File: config.mk
export PLATFORM = asap7
export DESIGN_NAME = cla_mp_seq_flat
export DESIGN_NICKNAME = d
export VERILOG_FILES = /design/src/rtl/cla_mp_pkg.sv /design/src/rtl/cla_mp_seq_if.sv /design/src/rtl/cla_16.sv /design/src/rtl/cla_mp_seq.sv /design/src/flat_wrapper.sv
export SDC_FILE = /design/constraint.sdc
export NUM_CORES = 1
export LEC_CHECK = 0
export BUFFER_PORTS_ARGS = -buffer_cell BUFx2_ASAP7_75t_R
export CAP_MARGIN = 20
export CORE_ASPECT_RATIO = 0.6
export CORE_MARGIN = 2
export CORE_UTILIZATION = 53
export CORNER = TC
export CTS_CLUSTER_DIAMETER = 8
export CTS_CLUSTER_SIZE = 10
export DETAILED_ROUTE_END_ITERATION = 7
export HOLD_SLACK_MARGIN = 6.0
export MAX_ROUTING_LAYER = M5
export PLACE_DENSITY = 0.78
export SETUP_SLACK_MARGIN = 5.0
export SKIP_CTS_REPAIR_TIMING = 1
export SYNTH_ARGS = -nofsm -noshare
export SYNTH_HDL_FRONTEND = slang
export SYNTH_SLANG_ARGS = --single-unit
File: constraint.sdc
# times in ps, capacitances in fF
create_clock -name clk -period 1250 [get_ports clk]
set_input_delay 250 -clock clk [delete_from_list [all_inputs] [get_ports clk]]
set_output_delay 250 -clock clk [all_outputs]
set_load 5 [all_outputs]
File: src/rtl/cla_mp_pkg.sv
// Shared types and constants for the multi-precision CLA adder sequencer.
package cla_mp_pkg;

    localparam int unsigned SLICE_W = 16;

    typedef enum logic [1:0] {
        IDLE = 2'd0,
        RUN  = 2'd1,
        DONE = 2'd2
    } state_t;

    // Slice index width; a single-slice build still needs one bit.
    function automatic int unsigned idx_w(input int unsigned words);
        return (words > 1) ? 32'($clog2(words)) : 32'd1;
    endfunction

endpackage

File: src/rtl/cla_mp_seq_if.sv
// Start/result handshake bundle for cla_mp_seq.
// The sub signal exists only when CLA_MP_SUB_EN is defined.
interface cla_mp_seq_if
    import cla_mp_pkg::*;
#(
    parameter int unsigned WORDS = 4
);
    localparam int unsigned W = SLICE_W * WORDS;

    logic         start_valid;
    logic         start_ready;
    logic [W-1:0] op_a;
    logic [W-1:0] op_b;
    logic         cin;
`ifdef CLA_MP_SUB_EN
    logic         sub;
`endif
    logic         res_valid;
    logic         res_ready;
    logic [W-1:0] result;
    logic         cout;
    logic         ovf;
    logic         busy;

    modport master (
        output start_valid, op_a, op_b, cin, res_ready,
`ifdef CLA_MP_SUB_EN
        output sub,
`endif
        input  start_ready, res_valid, result, cout, ovf, busy
    );

    modport slave (
        input  start_valid, op_a, op_b, cin, res_ready,
`ifdef CLA_MP_SUB_EN
        input  sub,
`endif
        output start_ready, res_valid, result, cout, ovf, busy
    );

endinterface

File: src/rtl/cla_16.sv
// 16-bit carry look-ahead adder: four 4-bit groups with group generate/propagate.
module CLA_16 (
    input  logic [15:0] in1,
    input  logic [15:0] in2,
    input  logic        Cin,
    output logic [15:0] Sum,
    output logic        Cout
);

    logic [15:0] p;
    logic [15:0] g;

    assign p = in1 ^ in2;
    assign g = in1 & in2;

    always_comb begin
        logic [3:0]  gg;
        logic [3:0]  pg;
        logic [4:0]  cb;
        logic [15:0] c;
        gg = '0;
        pg = '0;
        cb = '0;
        c  = '0;
        for (int j = 0; j < 4; j++) begin
            gg[j] = g[4*j+3]
                  | (p[4*j+3] & g[4*j+2])
                  | (p[4*j+3] & p[4*j+2] & g[4*j+1])
                  | (p[4*j+3] & p[4*j+2] & p[4*j+1] & g[4*j]);
            pg[j] = p[4*j+3] & p[4*j+2] & p[4*j+1] & p[4*j];
        end
        // Group carries resolve first, then bit carries inside each group.
        cb[0] = Cin;
        for (int j = 0; j < 4; j++) begin
            cb[j+1] = gg[j] | (pg[j] & cb[j]);
        end
        for (int j = 0; j < 4; j++) begin
            c[4*j] = cb[j];
            for (int i = 1; i < 4; i++) begin
                c[4*j+i] = g[4*j+i-1] | (p[4*j+i-1] & c[4*j+i-1]);
            end
        end
        Sum  = p ^ c;
        Cout = cb[4];
    end

endmodule

File: src/rtl/cla_mp_seq.sv
// Multi-precision adder: one 16-bit slice per cycle through a single CLA_16, LSB slice first.
// Define CLA_MP_SUB_EN to add the sub input (A-B via inverted B and carry-in of 1).
module cla_mp_seq
    import cla_mp_pkg::*;
#(
    parameter int unsigned WORDS = 4
) (
    input  logic         clk,
    input  logic         rst,
    cla_mp_seq_if.slave  bus
);

    localparam int unsigned     IDX_W    = idx_w(WORDS);
    localparam logic [IDX_W-1:0] LAST_IDX = IDX_W'(WORDS - 1);

    state_t state;
    state_t state_nxt;

    logic [WORDS-1:0][SLICE_W-1:0] a_q;
    logic [WORDS-1:0][SLICE_W-1:0] b_q;
    logic [WORDS-1:0][SLICE_W-1:0] res_q;
    logic [IDX_W-1:0]              idx;
    logic                          carry_q;
    logic                          cout_q;
    logic                          ovf_q;

    logic [SLICE_W-1:0] sum;
    logic               co;
    logic               sub_in;
    logic               accept;
    logic               last;

`ifdef CLA_MP_SUB_EN
    assign sub_in = bus.sub;
`else
    assign sub_in = 1'b0;
`endif

    assign accept = (state == IDLE) && bus.start_valid;
    assign last   = (idx == LAST_IDX);

    CLA_16 u_cla (
        .in1  (a_q[idx]),
        .in2  (b_q[idx]),
        .Cin  (carry_q),
        .Sum  (sum),
        .Cout (co)
    );

    // State register
    always_ff @(posedge clk) begin
        if (rst) begin
            state <= IDLE;
        end else begin
            state <= state_nxt;
        end
    end

    // Next-state logic
    always_comb begin
        state_nxt = state;
        unique case (state)
            IDLE:    if (bus.start_valid) state_nxt = RUN;
            RUN:     if (last)            state_nxt = DONE;
            DONE:    if (bus.res_ready)   state_nxt = IDLE;
            default:                      state_nxt = IDLE;
        endcase
    end

    // Handshake/status decode from the state register
    always_comb begin
        bus.start_ready = 1'b0;
        bus.busy        = 1'b0;
        bus.res_valid   = 1'b0;
        unique case (state)
            IDLE:    bus.start_ready = 1'b1;
            RUN:     bus.busy        = 1'b1;
            DONE:    bus.res_valid   = 1'b1;
            default: ;
        endcase
    end

    // Operand capture and slice-serial datapath; subtraction folds into B and carry-in
    always_ff @(posedge clk) begin
        if (rst) begin
            a_q     <= '0;
            b_q     <= '0;
            res_q   <= '0;
            idx     <= '0;
            carry_q <= 1'b0;
            cout_q  <= 1'b0;
            ovf_q   <= 1'b0;
        end else if (accept) begin
            a_q     <= bus.op_a;
            b_q     <= sub_in ? ~bus.op_b : bus.op_b;
            carry_q <= sub_in ? 1'b1 : bus.cin;
            idx     <= '0;
        end else if (state == RUN) begin
            res_q[idx] <= sum;
            carry_q    <= co;
            if (last) begin
                cout_q <= co;
                ovf_q  <= (a_q[WORDS-1][SLICE_W-1] == b_q[WORDS-1][SLICE_W-1])
                       && (sum[SLICE_W-1] != a_q[WORDS-1][SLICE_W-1]);
            end else begin
                idx <= idx + IDX_W'(1);
            end
        end
    end

    assign bus.result = res_q;
    assign bus.cout   = cout_q;
    assign bus.ovf    = ovf_q;

endmodule

File: src/flat_wrapper.sv
// flat-port wrapper written by rule: the top's interface ports become plain ports
module cla_mp_seq_flat import cla_mp_pkg::*;
#(
    parameter int unsigned WORDS = 4
)
  (clk, rst, bus_start_valid, bus_op_a, bus_op_b, bus_cin, bus_res_ready, bus_start_ready, bus_res_valid, bus_result, bus_cout, bus_ovf, bus_busy);
  cla_mp_seq_if #(.WORDS(WORDS)) bus_i ();
  input  logic clk;
  input  logic rst;
  input wire logic [$bits(bus_i.start_valid)-1:0] bus_start_valid;
  input wire logic [$bits(bus_i.op_a)-1:0] bus_op_a;
  input wire logic [$bits(bus_i.op_b)-1:0] bus_op_b;
  input wire logic [$bits(bus_i.cin)-1:0] bus_cin;
  input wire logic [$bits(bus_i.res_ready)-1:0] bus_res_ready;
  output wire logic [$bits(bus_i.start_ready)-1:0] bus_start_ready;
  output wire logic [$bits(bus_i.res_valid)-1:0] bus_res_valid;
  output wire logic [$bits(bus_i.result)-1:0] bus_result;
  output wire logic [$bits(bus_i.cout)-1:0] bus_cout;
  output wire logic [$bits(bus_i.ovf)-1:0] bus_ovf;
  output wire logic [$bits(bus_i.busy)-1:0] bus_busy;
  assign bus_i.start_valid = bus_start_valid;
  assign bus_i.op_a = bus_op_a;
  assign bus_i.op_b = bus_op_b;
  assign bus_i.cin = bus_cin;
  assign bus_i.res_ready = bus_res_ready;
  assign bus_start_ready = bus_i.start_ready;
  assign bus_res_valid = bus_i.res_valid;
  assign bus_result = bus_i.result;
  assign bus_cout = bus_i.cout;
  assign bus_ovf = bus_i.ovf;
  assign bus_busy = bus_i.busy;
  cla_mp_seq #(.WORDS(WORDS)) u_core (.clk(clk), .rst(rst), .bus(bus_i));
endmodule
==> flow_metrics.env, run 1 <==
export IMPL_outcome="complete, no violations"
export IMPL_groute_usage_overall_pct=13.01
export IMPL_crit_type="reg2reg"
export IMPL_crit_path_end_kind="register"
export IMPL_overflow_left_after_global_routing=0
export IMPL_max_cap_violations=0
export IMPL_layout_drive_gt1_share_pct=50.08
export IMPL_detail_route_first_pass_iterations=4
export IMPL_slew_violations=0
export IMPL_netSwitchingPower_uw=131.3
export IMPL_power_frac_comb_pct=20.7
export IMPL_ys_ff_latch=199
export IMPL_flow_area_growth_from_synthesis_pct=12.11
export IMPL_tritoncts_num_sinks=199
export IMPL_worstHoldPathType="reg2reg"
export IMPL_worst_endpoint_required_ps=1329
export IMPL_netlist_area_um2=140.3
export IMPL_hold_start="u_core.bus.result[56]"
export IMPL_synth_yosys_seq_area_share_pct=41.35
export IMPL_postSynthAreaPerCell_um2=0.1316
export IMPL_count_of_yosys_warnings_during_synthesis=1
export IMPL_type_of_element_launching_the_critical_path="register"
export IMPL_clkTransAtPathRegs_ps=18
export IMPL_cellInternalPower_uw=353.7
export IMPL_finalHoldViolCount=0
export IMPL_first_iter_violations=525
export IMPL_post_layout_nonfiller_instances=1306
export IMPL_clock_skew_final_ps=8.865
export IMPL_p_leak_uw=0.1423
export IMPL_wire_length_of_the_first_global_routing_pass_um=5184
export IMPL_max_vdd_ir_drop_v=0.002504
export IMPL_final_common_cell="OA211x2"
export IMPL_grt_start_max_net_pins=199
export IMPL_fp_dieW_um=25.01
export IMPL_first_global_vias=8819
export IMPL_cp_startpoint="u_core.idx[0]"
export IMPL_top_layer="M5"
export IMPL_via_count=10100
export IMPL_detailroute_wirelength_m3_um=1391
export IMPL_most_common_layout_cells="OA211x2 (234), BUFx2 (203), DFFHQNx1 (197), NAND2x1 (162), INVx1 (135)"
export IMPL_setup_repair_after_global_routing_missed_its_margin="false"
export IMPL_ys_async_sr_fraction_pct=0
export IMPL_die_height_um=16.60
export IMPL_hpwl_um=2587
export IMPL_cp_arrival_ps=816
export IMPL_synth_net_count=1211
export IMPL_fp_coreArea_um2=260.2
export IMPL_fmaxAchievable_mhz=1356
export IMPL_critical_path_cell_sequence="BUFx3, NOR2x1, AO21x1, AO21x1, AND2x2, AO22x2, AO31x2, AO211x2, FAx1, INVx1, FAx1, FAx1, OR2x2, OA211x2"
export IMPL_cts_tree="built"
export IMPL_route_layer_m2_wl_um=1395
export IMPL_pwr_share_seq_pct=44.0
export IMPL_drt_antenna_violating_nets=0
export IMPL_final_setup_tns_ps=0
export IMPL_worst_r2r_src="u_core.idx[0]"
export IMPL_period_minus_slack_ps=737.2
export IMPL_share_of_the_clock_period_used_by_the_worst_path_pct=58.98
export IMPL_slowest_stage="DFFHQNx3"
export IMPL_clk_root_buffer_cell="BUFx4"
export IMPL_numCtsBuffers=17
export IMPL_power_per_cell_area_nw_per_um2=3085
export IMPL_antenna_cells_inserted=0
export IMPL_rows=46
export IMPL_swShare_pct=27.07
export IMPL_floorplan_initialDensity_pct=53.92
export IMPL_numPortBuffers=201
export IMPL_netlist_instances=1066
export IMPL_ys_flop_type="DFFHQNx1"
export IMPL_cts_root_to_sink_buffers=2
export IMPL_final_nets=1346
export IMPL_pwr_share_clk_pct=35.2
export IMPL_cts_htree_levels=4
export IMPL_routabilityCongestion=0.6649
export IMPL_slew_headroom_pct=25.27
export IMPL_timing_critical_path_fanout_max=66
export IMPL_dieArea_um2=415.2
export IMPL_setup_violations=0
export IMPL_drc_errors=0
export IMPL_routed_wirelength_um=3502
export IMPL_post_drt_wl_per_cell_um=2.681
export IMPL_max_stage_delay_ps=139
export IMPL_dp_cells=1273
export IMPL_io_pins=202
export IMPL_routed_length_on_m4_um=504
export IMPL_clock_latency_on_the_worst_skew_pair_ps=91
export IMPL_vias_per_cell=7.734
export IMPL_timing_worst_slew_pin_value_ps=239.1
export IMPL_crit_top_cell="FAx1"
export IMPL_yosys_cell_types_count=42
## power groups by stage
stage	registers [µW]	clock network, µW	logic [µW]
4_1_cts	214	172	99.8
3_5_place_dp	220	0	99.4
6_report	214	171	101
5_1_grt	214	177	105
2_1_floorplan	218	0	84.0
3_3_place_gp	220	0	98.8
## critical path: cells and delay by family (launching register included)
| kind | cells | cell delay (ps) |
|---|---|---|
| AOI/OAI and AO/OA | 6 | 178 |
| adders and majority gates | 3 | 146 |
| buffers and inverters | 2 | 111 |
| DFF | 1 | 139 |
| and+or+nand+nor | 3 | 103 |
## sequential cells by signal, indices dropped and copies added (netlist names)
signal	count
u_core.carry_q	1
u_core.bus.result	64
u_core.a_q	64
u_core.bus.ovf	1
u_core.b_q	64
u_core.bus.cout	1
u_core.idx	2
u_core.state	2
## routing by layer
layer / vias up / track usage, %
M1: 3836 / -
M2: 5287 / 25.12
M3: 780 / 15.80
M4: 197 / 4.818
M5: 0 / 3.977
M6: 0 / -
M7: - / -
## synth_stat cells, types with 2 or more instances
master,number,area (µm²)
AO211x2,11,2.566
AO221x1,2,0.2916
OR4x1,2,0.2041
FAx1,12,2.449
NOR2x1,24,2.100
DFFHQNx1,199,58.03
OA21x2,4,0.4082
AND3x1,6,0.5249
OR2x2,72,6.299
MAJx2,3,0.3937
INVx1,137,5.992
BUFx4f,4,0.4666
BUFx12f,3,0.7873
AND4x1,3,0.3062
AND2x4,2,0.2916
AO22x2,2,0.2916
BUFx3,11,0.9623
NAND2x1,162,14.17
OAI21x1,2,0.2333
AO21x1,49,4.287
BUFx6f,2,0.2916
INVx2,2,0.1166
NOR2x2,2,0.2916
AND2x2,15,1.312
XOR2x2,5,0.8019
OA22x2,2,0.2916
AOI211x1,5,0.8748
XNOR2x2,4,0.6415
OR3x1,3,0.2624
BUFx2,71,5.176
OA211x2,234,27.29
## final timing paths
kind,endpoint,slack [ps],cells after the start
min reg2reg,u_core.bus.result[56],76,2
max,u_core.bus.result[14],513,14
max reg2reg,u_core.bus.result[14],513,14
min,u_core.bus.result[56],76,2
## metrics by stage
stage	instance area, µm²	power (µW)	worst slack, ps	util (%)	hold slack (ps)
floorplan	140.3	302.0	646.7	-	78.27
global placement	150.5	319.0	527.2	57.84	75.38
detailed placement	150.5	319.5	522.4	57.84	75.65
CTS	156.9	485.3	516.8	60.28	75.69
global route	157.3	496.5	485.5	60.45	77.71
finish	157.3	485.2	512.8	60.45	75.85
## cell families (layout without fill, tap and decap cells)
| group | after synthesis | count (layout) | synth area share [%] |
|---|---|---|---|
| xor+xnor | 10 | 10 | 1.153 |
| flops | 199 | 199 | 41.35 |
| fa+ha+maj | 15 | 15 | 2.026 |
| simple gates | 294 | 294 | 18.64 |
| buf+inv | 231 | 379 | 9.954 |
| compound gates | 317 | 317 | 26.87 |
## final cells by class
type                    count  area [µm²]
repair buffers            208       15.73
multi-input cells         636       68.32
fillers                  1356       102.9
clock inverters             5      0.4374
inverters                 139       6.153
flip-flops and latches    199       58.07
well taps                  92       2.683
clock buffers              27       5.905
Power figures use the tool's default switching activity.
==> run 2: changes to the inputs <==
- CORE_UTILIZATION: 53 -> 51
- clock period: 1250 -> 666 ps (I/O delays scaled with it)
==> run 2 against run 1 <==
  * Non-clock buffer count grew 12
  * Fmax grew 20%
  * Highest routed layer unchanged
  * Global-route usage shrank 0.50 points
  * Clock-buffer cell count shrank 2
  * Via count grew 1.6%
  * Final cell count grew 0.92%
  * Worst setup slack lost 460 ps
  * Power grew 100%
==> flow_metrics.env, run 2 (synthesis results as in run 1) <==
export IMPL_final_hold_worst_slack_ps=75.71
export IMPL_fp_coreArea_um2=264.9
export IMPL_cp_buffers_inverters=2
export IMPL_detail_route_first_pass_iterations=4
export IMPL_worst_r2r_cell_count=14
export IMPL_cp_startpoint="u_core.idx[0]"
export IMPL_drt_antenna_violating_nets=0
export IMPL_placedInstanceArea_um2=151.7
export IMPL_setup_violations=0
export IMPL_first_global_vias=8735
export IMPL_cts_root_to_sink_buffers=2
export IMPL_finalHoldViolCount=0
export IMPL_fmaxAchievable_mhz=1632
export IMPL_crit_type="reg2reg"
export IMPL_outcome="complete, no violations"
export IMPL_cp_top_family="compound AO/OA/AOI/OAI gates"
export IMPL_fin_ws_ps=53.43
export IMPL_floorplan_initialDensity_pct=52.97
export IMPL_top_layer="M5"
export IMPL_critical_path_end="u_core.bus.result[46]"
export IMPL_critical_path_cell_sequence="BUFx3, AND2x2, AO211x2, OA211x2, OA222x2, AO22x2, AO31x2, AO211x2, FAx1, INVx1, FAx1, FAx1, OR2x2, OA211x2"
export IMPL_cts_tree="built"
export IMPL_first_iter_violations=357
export IMPL_numPortBuffers=201
export IMPL_antenna_cells_inserted=0
export IMPL_slew_headroom_pct=12.51
export IMPL_flow_area_growth_from_synthesis_pct=13.89
export IMPL_regToRegEndpoint="u_core.bus.result[46]"
export IMPL_slowest_stage="FAx1"
export IMPL_place_worst_setup_slack_ps=63.75
export IMPL_worst_endpoint_required_ps=735
export IMPL_routed_wirelength_um=3512
export IMPL_power_per_cell_area_nw_per_um2=6105
export IMPL_vias_per_cell=7.788
export IMPL_final_nets=1358
export IMPL_die_height_um=16.85
export IMPL_crit_path_end_kind="register"
export IMPL_max_vdd_ir_drop_v=0.003640
export IMPL_crit_top_cell="FAx1"
export IMPL_dieArea_um2=428.2
export IMPL_share_of_the_clock_period_used_by_the_worst_path_pct=91.98
export IMPL_final_setup_tns_ps=0
export IMPL_numCtsBuffers=17
export IMPL_overflow_left_after_global_routing=0
export IMPL_type_of_element_launching_the_critical_path="register"
export IMPL_via_count=10260
export IMPL_slew_violations=0
export IMPL_cp_arrival_ps=682
export IMPL_cts_htree_levels=4
export IMPL_most_common_layout_cells="OA211x2 (234), BUFx2 (204), DFFHQNx1 (197), NAND2x1 (162), INVx1 (135)"
export IMPL_grt_start_max_net_pins=206
export IMPL_drc_errors=0
export IMPL_timing_critical_path_fanout_max=30
export IMPL_critical_path_depth=14
export IMPL_hold_start="u_core.bus.result[16]"
export IMPL_layout_drive_gt1_share_pct=50.57
export IMPL_p_leak_uw=0.1468
export IMPL_fillerInstances=1342
export IMPL_detailroute_wirelength_m3_um=1416
export IMPL_worst_r2r_src="u_core.idx[0]"
export IMPL_fp_dieW_um=25.41
export IMPL_max_cap_violations=0
export IMPL_route_layer_m2_wl_um=1465
export IMPL_post_drt_wl_per_cell_um=2.665
export IMPL_fin_area_um2=159.8
export IMPL_wire_length_of_the_first_global_routing_pass_um=5095
export IMPL_worstHoldPathType="reg2reg"
export IMPL_clk_root_buffer_cell="BUFx8"
export IMPL_tritoncts_num_sinks=199
export IMPL_rows=46
export IMPL_rrSetupSlack_ps=53
export IMPL_hpwl_um=2589
export IMPL_clock_skew_final_ps=9.617
export IMPL_groute_usage_overall_pct=12.51
export IMPL_io_pins=202
export IMPL_max_stage_delay_ps=94
export IMPL_routabilityCongestion=0.6464
export IMPL_clock_latency_on_the_worst_skew_pair_ps=83
export IMPL_timing_worst_slew_pin_value_ps=280.0
export IMPL_routed_length_on_m4_um=467
export IMPL_final_common_cell="OA211x2"
export IMPL_setup_repair_after_global_routing_missed_its_margin="false"
export IMPL_clkTransAtPathRegs_ps=14
export IMPL_period_minus_slack_ps=612.6
export IMPL_total_power_uw=975.7
[run 2: cell count changes in the layout (fill, tap and decap cells not counted)]
cell / before / now
BUFx4: 1 / 0
BUFx24: 5 / 3
BUFx2: 203 / 204
BUFx16f: 0 / 16
BUFx3: 4 / 14
BUFx8: 0 / 1
BUFx6f: 2 / 3
BUFx4f: 2 / 0
BUFx10: 18 / 4
INVx5: 1 / 2
INVx3: 4 / 5
[run 2: final cells by class]
| class | instances | area, µm² | share of cell area [%] |
|---|---|---|---|
| Clock buffer | 25 | 7.013 | 4.388 |
| Clock inverter | 7 | 0.6124 | 0.3832 |
| Multi-Input combinational cell | 636 | 68.32 | 42.75 |
| Inverter | 139 | 6.153 | 3.850 |
| Timing Repair Buffer | 220 | 16.96 | 10.61 |
| Tap cell | 92 | 2.683 | 1.679 |
| Sequential cell | 199 | 58.07 | 36.34 |
[run 2: worst min path at each step]
stage	endpoint	slack, ps	cells after the start
2_1_floorplan	u_core.bus.ovf	78	2
3_3_place_gp	u_core.bus.result[56]	75	2
3_5_place_dp	u_core.bus.result[28]	75	2
4_1_cts	u_core.bus.result[58]	76	2
5_1_grt	u_core.bus.result[38]	77	2
6_report	u_core.bus.result[16]	76	2
[run 2: per-layer routing]
metal	GRT usage [%]	vias up
M2	24.47	5490
M6	-	0
M4	4.677	165
M7	-	-
M1	-	3861
M5	2.676	0
M3	15.67	748
[run 2: metrics by stage]
stage,instances,utilization (%)
6_report,1318,60.32
3_3_place_gp,1285,57.28
3_5_place_dp,1285,57.28
4_1_cts,1317,60.16
2_1_floorplan,1066,-
5_1_grt,1318,60.32
[run 2: power by group]
part	internal [µW]	switching, µW
clock network	228	145
logic	96.6	104
registers	387	15.3
[run 2: tightest hold or removal path, delay by kind of cell (launching register included)]
kind	cells	cell delay (ps)
flops	1	48
compound gates	1	31
buf+inv	1	10
